**src/rtl/rom_burst_pkg.sv**
```systemverilog
// Shared definitions for the ROM burst arbiter.
//   ADDR_W_DEFAULT : default ROM address width (32 words)
//   DATA_W_DEFAULT : default ROM data width
//   state_e        : burst FSM states
package rom_burst_pkg;

  localparam int unsigned ADDR_W_DEFAULT = 5;
  localparam int unsigned DATA_W_DEFAULT = 14;

  typedef enum logic [1:0] {
    IDLE  = 2'd0,
    ISSUE = 2'd1,
    DRAIN = 2'd2
  } state_e;

endpackage

```
**src/rtl/rom_rr_arb.sv**
```systemverilog
// Two-way round-robin selector.
//   req    : per-requester request levels
//   last   : 1 when requester 1 was granted most recently, 0 for requester 0
//   winner : one-hot selected requester (all zero when nothing is requested)
module rom_rr_arb
  import rom_burst_pkg::*;
(
  input  logic [1:0] req,
  input  logic       last,
  output logic [1:0] winner
);

  always_comb begin
    winner = 2'b00;
    case (req)
      2'b01:   winner = 2'b01;
      2'b10:   winner = 2'b10;
      // On a tie the requester that was not served last goes first.
      2'b11:   winner = last ? 2'b01 : 2'b10;
      default: winner = 2'b00;
    endcase
  end

endmodule

```
**src/rtl/rom_burst_arbiter.sv**
```systemverilog
// Arbitrates two burst readers onto a single synchronous ROM port.
//   clk, reset              : clock, asynchronous active-high reset
//   req                     : level requests, held until the matching grant bit is seen
//   start_addr0/1, len_m1_0/1 : burst start address and length-minus-one per requester
//   grant                   : one-cycle one-hot pulse when a burst is accepted
//   busy                    : high while a burst is being issued or drained
//   rom_addr / rom_q        : ROM address (registered) and ROM data (one cycle later)
//   rd_data, rd_valid, rd_last : returned data, owning requester, final-word flag
module rom_burst_arbiter
  import rom_burst_pkg::*;
#(
  parameter int unsigned ADDR_W = ADDR_W_DEFAULT,
  parameter int unsigned DATA_W = DATA_W_DEFAULT
) (
  input  logic              clk,
  input  logic              reset,
  input  logic [1:0]        req,
  input  logic [ADDR_W-1:0] start_addr0,
  input  logic [ADDR_W-1:0] start_addr1,
  input  logic [ADDR_W-1:0] len_m1_0,
  input  logic [ADDR_W-1:0] len_m1_1,
  output logic [1:0]        grant,
  output logic              busy,
  output logic [ADDR_W-1:0] rom_addr,
  input  logic [DATA_W-1:0] rom_q,
  output logic [DATA_W-1:0] rd_data,
  output logic [1:0]        rd_valid,
  output logic              rd_last
);

  state_e            state_q, state_d;
  logic [1:0]        grant_q, grant_d;
  logic [1:0]        owner_q, owner_d;
  logic [1:0]        rd_valid_q, rd_valid_d;
  logic              rd_last_q, rd_last_d;
  // 1 when requester 1 holds the most recent grant.
  logic              last_q, last_d;
  logic [ADDR_W-1:0] addr_q, addr_d;
  // Words still to issue after the current one.
  logic [ADDR_W-1:0] cnt_q, cnt_d;
  logic [1:0]        winner;

  rom_rr_arb u_arb (
    .req    (req),
    .last   (last_q),
    .winner (winner)
  );

  always_ff @(posedge clk or posedge reset) begin
    if (reset) begin
      state_q    <= IDLE;
      grant_q    <= 2'b00;
      owner_q    <= 2'b00;
      rd_valid_q <= 2'b00;
      rd_last_q  <= 1'b0;
      last_q     <= 1'b1;
      addr_q     <= '0;
      cnt_q      <= '0;
    end else begin
      state_q    <= state_d;
      grant_q    <= grant_d;
      owner_q    <= owner_d;
      rd_valid_q <= rd_valid_d;
      rd_last_q  <= rd_last_d;
      last_q     <= last_d;
      addr_q     <= addr_d;
      cnt_q      <= cnt_d;
    end
  end

  always_comb begin
    state_d    = state_q;
    grant_d    = 2'b00;
    owner_d    = owner_q;
    rd_valid_d = 2'b00;
    rd_last_d  = 1'b0;
    last_d     = last_q;
    addr_d     = addr_q;
    cnt_d      = cnt_q;

    case (state_q)
      IDLE: begin
        if (|req) begin
          state_d = ISSUE;
          grant_d = winner;
          owner_d = winner;
          last_d  = winner[1];
          addr_d  = winner[1] ? start_addr1 : start_addr0;
          cnt_d   = winner[1] ? len_m1_1 : len_m1_0;
        end
      end
      ISSUE: begin
        // The word addressed now comes back from the ROM next cycle, so
        // the valid/last flags are registered alongside it.
        rd_valid_d = owner_q;
        rd_last_d  = (cnt_q == '0);
        if (cnt_q == '0) begin
          state_d = DRAIN;
        end else begin
          addr_d = addr_q + ADDR_W'(1);
          cnt_d  = cnt_q - ADDR_W'(1);
        end
      end
      DRAIN: begin
        state_d = IDLE;
      end
      default: begin
        state_d = IDLE;
      end
    endcase
  end

  assign grant    = grant_q;
  assign busy     = (state_q != IDLE);
  assign rom_addr = addr_q;
  assign rd_data  = rom_q;
  assign rd_valid = rd_valid_q;
  assign rd_last  = rd_last_q;

endmodule

```
**config.mk**
```make
export PLATFORM = ihp-sg13g2
export DESIGN_NAME = rom_burst_arbiter
export DESIGN_NICKNAME = d
export VERILOG_FILES = /design/src/rtl/rom_burst_pkg.sv /design/src/rtl/rom_rr_arb.sv /design/src/rtl/rom_burst_arbiter.sv
export SDC_FILE = /design/constraint.sdc
export NUM_CORES = 1
export LEC_CHECK = 0
export ABC_CLOCK_PERIOD_IN_PS = 1200
export BUFFER_PORTS_ARGS = -buffer_cell sg13g2_buf_2
export CAP_MARGIN = 20
export CORE_ASPECT_RATIO = 1.1
export CORE_MARGIN = 20
export CORE_UTILIZATION = 35
export CTS_BUF_LIST = sg13g2_buf_8
export DETAILED_ROUTE_END_ITERATION = 10
export GPL_TIMING_DRIVEN = 1
export PLACE_DENSITY_LB_ADDON = 0.1
export SLEW_MARGIN = 30
export SYNTH_ARGS = -nofsm -noshare
export SYNTH_HDL_FRONTEND = slang
export SYNTH_SLANG_ARGS = --single-unit
```
**constraint.sdc**
```tcl
create_clock -name clk -period 1.2 [get_ports clk]
set_input_delay 0.12 -clock clk [delete_from_list [all_inputs] [get_ports clk]]
set_output_delay 0.12 -clock clk [all_outputs]
set_load 0.005 [all_outputs]
```
==> impl_metrics.yaml, run 1 <==
power_and_ir_drop:
  p_seq_share_pct: 51.1
  ir_drop_mv: 13.1
  p_int_mw: 2.11
  leakagePower_nw: 223
  swShare_pct: 27.4
  powerDensity_nw_per_um2: 1150
  finalPower_mw: 2.90
  p_clk_share_pct: 16.6
  combPwrFrac_pct: 32.3
  power_switching_uw: 796
global_route:
  grt-ovfl-total: 0
  gr-usage-all-layers_pct: 4.86
  grt_pass1_vias: 1116
  antenna_found_initial: 0
  grt_pass1_wl_um: 7110
  grt_start_max_net_pins: 9
min_path:
  hold_class: "in2reg"
  worstHoldEndpoint: "last_q$_DFFE_PP1P_"
  worstHoldStart: "req[0]"
  whs_path_depth: 3
worst_setup_path:
  slowest_delay_ps: 250
  worstSetupEndpointType: "flop"
  worst_path_max_delay_cell: "dfrbpq_1"
  startpoint: "cnt_q[0]$_DFFE_PP0P_"
  ff2ff_setup_slack_ps: 140
  reg2reg_from: "cnt_q[0]$_DFFE_PP0P_"
  crit_path_frequent_cell: "buf_2"
  cp_max_fo: 8
  cp_cell_sequence: "nor4_2 -> a221oi_1 -> buf_2 -> buf_2 -> a21o_1 -> o21ai_1"
  worstPathArrival_ps: 1090
  r2r_cells: 6
  cp.required_ps: 1220
  worstReg2RegEnd: "rom_addr[1]$_DFFE_PP0P_"
  path_class: "reg2reg"
  cp-start-kind: "flop"
route:
  drc: 0
  num_vias: 1089
  first_pass_iters: 4
  viasPerCell: 6.15
  drtIter0Drc: 37
  ant_nets: 0
  drt-total-wl_um: 4590
  wl_per_cell_um: 25.9
layout:
  seq_area_sq_um: 980
  fin_area_sq_um: 2520
  drive_above_1_share_pct: 25.4
  diodes: 0
  layout.nets: 217
  syn_to_final_growth_pct: 16.7
  multi_input_area_sq_um: 953
  fillCellCount: 382
sta:
  period_share_pct: 88.7
  maxSlewHeadroom_pct: 90.5
  drv_slew: 0
  tns_ps: 0
  hold_viol: 0
  rsz0062_at_grt: "false"
  clock.fmax_mhz: 940
  drv_fanout: 0
  worst_pin_slew_ps: 238
  timing.hold.ws_ps: 193
  setup_viol: 0
  fin_crit_ps: 1060
  fin_skew_ps: 2.13
placement:
  dp_hpwl_um: 3570
  gp_congestion: 0.516
  port_buffers: 34
  place_area_sq_um: 2400
clocking:
  post-cts-setup-buffer-count: 0
  h-tree-depth: 2
  clk_pin_slew_ps: 30
  cts_buffers: 5
  clock-sinks: 20
  ctsResizeCount: 0
  cts_tree: "built"
  clock_latency_ps: 140
  hold_buffers: 0
  cts_root_buffer: "buf_8"
  clk_path_buf_depth: 2
synthesis:
  synth-main-ff-cell: "dfrbpq_1"
  ys_ff_latch: 20
  synth_top_cell_by_area: "dfrbpq_1"
  avgSynthCellArea_sq_um: 14.8
  syn_nets: 184
  synthTopCellsByCount: "20 x dfrbpq_1, 15 x buf_1, 12 x inv_1"
  synthesis.area_sq_um: 2160
  syn_inst: 146
  synthTopCellsByArea: "dfrbpq_1 45%, buf_1 5.0%, a21o_1 4.7%"
  ys_seq_area_share_pct: 45.4
  ys_warn_count: 1
  ys_types: 26
  synth_top_area_share_pct: 45.4
  yosysMostFrequentCell: "dfrbpq_1"
run_status:
  status: "complete, no violations"
floorplan:
  dieHeight_um: 122
  fp.dieW_um: 115
  ioPinCount: 63
  dieArea_sq_um: 14100
  start_util_pct: 36.5
  nWellTaps: 0
  coreArea_sq_um: 5910
  fp-row-count: 21
run:
  maxCapViolCount: 0
how the worst max path moves through the flow:
| stage | end | slack [ps] | cells after the start |
|---|---|---|---|
| after floorplan | rom_addr[0]$_DFFE_PP0P_ | 220 | 5 |
| after global placement | rom_addr[1]$_DFFE_PP0P_ | 130 | 6 |
| after detailed placement | rom_addr[1]$_DFFE_PP0P_ | 100 | 6 |
| after CTS | rom_addr[1]$_DFFE_PP0P_ | 90 | 6 |
| after global routing | rom_addr[4]$_DFFE_PP0P_ | 10 | 6 |
| final | rom_addr[1]$_DFFE_PP0P_ | 140 | 6 |
stage by stage:
| stage | cells | setup slack (ps) | util (%) |
|---|---|---|---|
| 2_1_floorplan | 146 | 221 | - |
| 3_3_place_gp | 172 | 131 | 40.6 |
| 3_5_place_dp | 172 | 102 | 40.6 |
| 4_1_cts | 177 | 88.9 | 42.6 |
| 5_1_grt | 177 | 12.4 | 42.6 |
| 6_report | 177 | 136 | 42.6 |
power by group through the flow:
stage	combinational, mW	clock (mW)	sequential [mW]
detailed placement	0.939	0	1.49
CTS	0.946	0.494	1.48
finish	0.939	0.482	1.48
global route	1.06	0.519	1.51
floorplan	0.668	0	1.46
global placement	0.946	0	1.48
cell usage in the layout (no fill, tap or decap), drive strengths merged, types with 3 or more instances in the layout:
cell,n
a21o,8
buf,51
dfrbpq,20
o21ai,11
inv,12
nor3,4
nand3,10
nor2b,4
nand2b,4
nor2,8
nand2,9
a221oi,5
nor4,3
a21oi,11
and2,6
metal layers:
metal / track usage, % / up-vias / wire length [um]
Metal5: 0 / - / 0
Metal1: - / 574 / -
Metal3: 7.93 / 23 / 2090
Metal2: 11.9 / 492 / 2420
Metal4: 0.105 / 0 / 75
critical path: cells and delay by family, from the launching register on:
family,cells,cell delay [ps]
simple gates,1,80
buf+inv,2,290
flops,1,250
compound gates,3,330
flip-flops by register name, indices dropped and copies added, names as in the netlist:
| name | cells |
|---|---|
| cnt_q | 5 |
| last_q | 1 |
| rom_addr | 5 |
| owner_q | 2 |
| grant | 2 |
| rd_last | 1 |
| state_q | 2 |
| rd_valid | 2 |
cells by family after synthesis:
| group | synth area share (%) |
|---|---|
| mux | 1.68 |
| compound gates | 18.3 |
| buf+inv | 10.4 |
| simple gates | 24.1 |
| flops | 45.4 |
area by class of cell:
cell class | instances | area share (%)
Sequential cell | 20 | 38.9
Multi-Input combinational cell | 94 | 37.9
Timing Repair Buffer | 46 | 15.9
Clock buffer | 5 | 4.69
Inverter | 12 | 2.60
No activity file was read; power rests on OpenSTA's default activity.
==> run 2, diff against run 1 <==
--- a/config.mk
+++ b/config.mk
@@ -8,13 +8,15 @@
 export ABC_CLOCK_PERIOD_IN_PS = 1200
 export BUFFER_PORTS_ARGS = -buffer_cell sg13g2_buf_2
 export CAP_MARGIN = 20
+export CELL_PAD_IN_SITES_DETAIL_PLACEMENT = 0
+export CELL_PAD_IN_SITES_GLOBAL_PLACEMENT = 2
 export CORE_ASPECT_RATIO = 1.1
 export CORE_MARGIN = 20
-export CORE_UTILIZATION = 35
+export CORE_UTILIZATION = 29
 export CTS_BUF_LIST = sg13g2_buf_8
 export DETAILED_ROUTE_END_ITERATION = 10
 export GPL_TIMING_DRIVEN = 1
-export PLACE_DENSITY_LB_ADDON = 0.1
+export PLACE_DENSITY = 0.95
 export SLEW_MARGIN = 30
 export SYNTH_ARGS = -nofsm -noshare
 export SYNTH_HDL_FRONTEND = slang
==> impl_metrics.yaml, run 2 (synthesized netlist as in run 1, its figures left out) <==
run_status:
  status: "complete, no violations"
floorplan:
  dieArea_sq_um: 15900
  coreArea_sq_um: 7090
  dieHeight_um: 130
  fp.dieW_um: 122
  fp-row-count: 23
  ioPinCount: 63
  start_util_pct: 30.4
  nWellTaps: 0
clocking:
  post-cts-setup-buffer-count: 0
  clk_path_buf_depth: 2
  cts_buffers: 5
  clk_pin_slew_ps: 30
  ctsResizeCount: 0
  cts_tree: "built"
  clock_latency_ps: 140
  cts_root_buffer: "buf_8"
  hold_buffers: 0
  clock-sinks: 20
  h-tree-depth: 2
route:
  drt-total-wl_um: 4630
  viasPerCell: 5.81
  wl_per_cell_um: 26.0
  drtIter0Drc: 54
  ant_nets: 0
  drc: 0
  num_vias: 1035
  first_pass_iters: 4
worst_setup_path:
  slowest_delay_ps: 230
  cp_max_fo: 8
  cp_cell_sequence: "inv_1 -> a221oi_1 -> buf_2 -> buf_2 -> a21o_1 -> o21ai_1"
  startpoint: "state_q[0]$_DFFE_PP0P_"
  worstSetupEndpointType: "flop"
  crit_family: "buffers and inverters"
  cp-start-kind: "flop"
  cp.required_ps: 1220
  ff2ff_setup_slack_ps: 120
  worst_path_max_delay_cell: "dfrbpq_1"
  path_buf_inv: 3
  crit_path_frequent_cell: "buf_2"
  reg2reg_from: "state_q[0]$_DFFE_PP0P_"
  path_class: "reg2reg"
  worstPathArrival_ps: 1100
global_route:
  top_usage_layer: "Metal2"
  use_metal2_pct: 9.83
  gr-usage-all-layers_pct: 4.06
  gr-usage-metal4_pct: 0.0857
  grt-ovfl-total: 0
  grt_start_max_net_pins: 9
  metal3_usage_pct: 6.60
  antenna_found_initial: 0
  grt_pass1_wl_um: 7170
  grt_pass1_vias: 1145
sta:
  drv_slew: 0
  tns_ps: 0
  maxSlewHeadroom_pct: 90.8
  period_share_pct: 89.9
  timing.hold.ws_ps: 193
  setup_viol: 0
  drv_fanout: 0
  rsz0062_at_grt: "false"
  fin_crit_ps: 1080
  hold_viol: 0
  clock.fmax_mhz: 927
  fin_skew_ps: 1.56
  worst_pin_slew_ps: 232
placement:
  place_area_sq_um: 2400
  gp_congestion: 0.491
  dp_cells: 173
  dp_hpwl_um: 3640
  port_buffers: 34
layout:
  layout.nets: 218
  instances_no_fill: 178
  diodes: 0
  drive_above_1_share_pct: 25.3
  syn_to_final_growth_pct: 17.0
  fillCellCount: 477
  fin_area_sq_um: 2520
  final_cell_mix: "37 x buf_2, 20 x dfrbpq_1, 12 x inv_1"
  layout_commonest_cell: "buf_2"
power_and_ir_drop:
  ir_drop_mv: 5.69
  powerDensity_nw_per_um2: 1150
  leakagePower_nw: 296
min_path:
  worstHoldStart: "req[0]"
  hold_class: "in2reg"
run:
  maxCapViolCount: 0
[run 2: final cells by class]
class	count	area (sq um)	share of cell area, %
timing repair buffer	47	408	16.2
inverter	12	65.3	2.59
sequential	20	980	38.8
clock buffer	5	118	4.67
multi-input combinational	94	953	37.7
[run 2: tightest hold or removal path: stages]
cell	delay, ps
buf_2	70
nand2_1	50
o21ai_1	50
[run 2: worst paths after layout]
| kind | to | cells after the start |
|---|---|---|
| min in group asynchronous | state_q[0]$_DFFE_PP0P_ | 2 |
| hold reg to reg | rd_valid[0]$_DFF_PP0_ | 1 |
| setup reg to reg | rom_addr[1]$_DFFE_PP0P_ | 6 |
| hold / removal | last_q$_DFFE_PP1P_ | 3 |
| max in group asynchronous | grant[1]$_DFF_PP0_ | 3 |
| setup / recovery | rom_addr[1]$_DFFE_PP0P_ | 6 |
[run 2: power breakdown]
part / switching, mW / internal (mW) / total (mW)
clock network: 0.163 / 0.306 / 0.470
logic: 0.472 / 0.485 / 0.957
registers: 0.155 / 1.32 / 1.47
total: 0.790 / 2.11 / 2.90
[run 2: per-layer routing]
| metal | share of wire (%) | vias to the layer above | routed length, um |
|---|---|---|---|
| Metal1 | - | 579 | - |
| Metal2 | 54 | 439 | 2500 |
| Metal3 | 45 | 17 | 2060 |
| Metal4 | 1.6 | 0 | 74 |
| Metal5 | 0 | - | 0 |
[run 2: through the flow]
stage	utilization (%)	power [mW]	worst slack, ps
finish	35.6	2.90	121
global route	35.6	3.08	47.2
CTS	35.5	2.92	67.3
detailed placement	33.9	2.44	78.7
global placement	33.9	2.42	143
floorplan	-	2.12	221
==> run 3, diff against run 2 <==
--- a/config.mk
+++ b/config.mk
@@ -7,7 +7,7 @@
 export LEC_CHECK = 0
 export ABC_CLOCK_PERIOD_IN_PS = 1200
 export BUFFER_PORTS_ARGS = -buffer_cell sg13g2_buf_2
-export CAP_MARGIN = 20
+export CAP_MARGIN = 10
 export CELL_PAD_IN_SITES_DETAIL_PLACEMENT = 0
 export CELL_PAD_IN_SITES_GLOBAL_PLACEMENT = 2
 export CORE_ASPECT_RATIO = 1.1
@@ -16,7 +16,8 @@
 export CTS_BUF_LIST = sg13g2_buf_8
 export DETAILED_ROUTE_END_ITERATION = 10
 export GPL_TIMING_DRIVEN = 1
-export PLACE_DENSITY = 0.95
+export MAX_ROUTING_LAYER = Metal4
+export PLACE_DENSITY_LB_ADDON = 0.3
 export SLEW_MARGIN = 30
 export SYNTH_ARGS = -nofsm -noshare
 export SYNTH_HDL_FRONTEND = slang
==> impl_metrics.yaml, run 3 (synthesized netlist as in run 1, its figures left out) <==
global_route:
  grt_start_max_net_pins: 9
  grt_pass1_vias: 1197
  grt_pass1_wl_um: 7580
  gr-usage-all-layers_pct: 6.00
  antenna_found_initial: 0
  grt-ovfl-total: 0
layout:
  drive_above_1_share_pct: 24.4
  layout.nets: 220
  final_cell_mix: "36 x buf_2, 20 x dfrbpq_1, 13 x buf_1"
  diodes: 0
  layout_commonest_cell: "buf_2"
  syn_to_final_growth_pct: 17.6
worst_setup_path:
  worst_path_max_delay_cell: "dfrbpq_1"
  path_class: "reg2reg"
  worstSetupEndpointType: "flop"
  worstPathArrival_ps: 1100
  cp_cell_sequence: "inv_1 -> a221oi_1 -> buf_2 -> buf_1 -> a21oi_1 -> a21oi_1"
  cp-start-kind: "flop"
  crit_path_frequent_cell: "a21oi_1"
  crit_family: "buffers and inverters"
  slowest_delay_ps: 230
  cp.required_ps: 1210
  path_buf_inv: 3
  cp_max_fo: 8
power_and_ir_drop:
  leakagePower_nw: 295
  ir_drop_mv: 4.65
  powerDensity_nw_per_um2: 1160
clocking:
  h-tree-depth: 2
  cts_tree: "built"
  cts_root_buffer: "buf_8"
  clk_pin_slew_ps: 30
  clock_latency_ps: 140
  cts_buffers: 5
  clock-sinks: 20
  clk_path_buf_depth: 2
sta:
  fin_crit_ps: 1080
  period_share_pct: 90.2
  rsz0062_at_grt: "false"
  maxSlewHeadroom_pct: 90.3
  setup_viol: 0
  fin_ws_ps: 118
  clock.fmax_mhz: 924
  tns_ps: 0
  drv_fanout: 0
  worst_pin_slew_ps: 242
  drv_slew: 0
  timing.hold.ws_ps: 203
  fin_skew_ps: 3.88
  hold_viol: 0
route:
  first_pass_iters: 4
  wl_per_cell_um: 27.2
  drtIter0Drc: 25
  drt-total-wl_um: 4900
  num_vias: 1105
  drc: 0
  ant_nets: 0
  viasPerCell: 6.14
floorplan:
  nWellTaps: 0
  ioPinCount: 63
  start_util_pct: 30.4
  dieArea_sq_um: 15900
  fp.dieW_um: 122
  coreArea_sq_um: 7090
  fp-row-count: 23
  dieHeight_um: 130
min_path:
  hold_class: "in2reg"
placement:
  port_buffers: 34
  dp_hpwl_um: 3830
  gp_congestion: 0.594
  dp_worst_setup_slack_ps: 92.4
run_status:
  status: "complete, no violations"
run:
  maxCapViolCount: 0
run 3: per-layer routing:
layer	part of all wire, %	up-vias	routed length, um	GRT usage (%)
Metal3	44	21	2170	7.15
Metal4	1.3	0	62	0.200
Metal5	0	-	0	-
Metal1	-	584	-	-
Metal2	54	500	2660	10.4
run 3: layout make-up:
type	instances	area, sq um
fillers	475	4560
flip-flops and latches	20	980
multi-input cells	94	953
repair buffers	49	421
clock buffers	5	118
inverters	12	65.3
run 3: power breakdown:
group / switching [mW] / total [mW] / internal [mW]
Sequential: 0.156 / 1.47 / 1.32
Clock: 0.172 / 0.478 / 0.307
Combinational: 0.487 / 0.978 / 0.491
Total: 0.815 / 2.93 / 2.12
run 3: timing repair:
action / CTS / global route
gates resized for setup: 0 / 1
hold buffers: 0 / 0
endpoints found under the hold margin: 0 / 0
endpoints found under the setup margin: 0 / 2
setup buffers: 0 / 0
run 3: final timing paths:
kind	from	end	slack, ps	depth (start not counted)
hold / removal	req[0]	last_q$_DFFE_PP1P_	200	3
setup / recovery	state_q[0]$_DFFE_PP0P_	rom_addr[2]$_DFFE_PP0P_	120	6
hold reg to reg	owner_q[0]$_DFFE_PP0P_	rd_valid[0]$_DFF_PP0_	280	1
max in group asynchronous	reset	cnt_q[3]$_DFFE_PP0P_	600	3
min in group asynchronous	reset	last_q$_DFFE_PP1P_	290	2
setup reg to reg	state_q[0]$_DFFE_PP0P_	rom_addr[2]$_DFFE_PP0P_	120	6
run 3: tightest hold or removal path: stages:
cell and delay (ps):
buf_2 80, nand2_1 50, o21ai_1 60
run 3: per-stage QoR:
stage	util [%]	instance area (sq um)	cells	power, mW
final	35.8	2540	180	2.93
after global routing	35.8	2540	180	3.11
after global placement	34.1	2420	175	2.44
after detailed placement	34.1	2420	175	2.46
after floorplan	-	2160	146	2.12
after CTS	35.7	2530	180	2.95
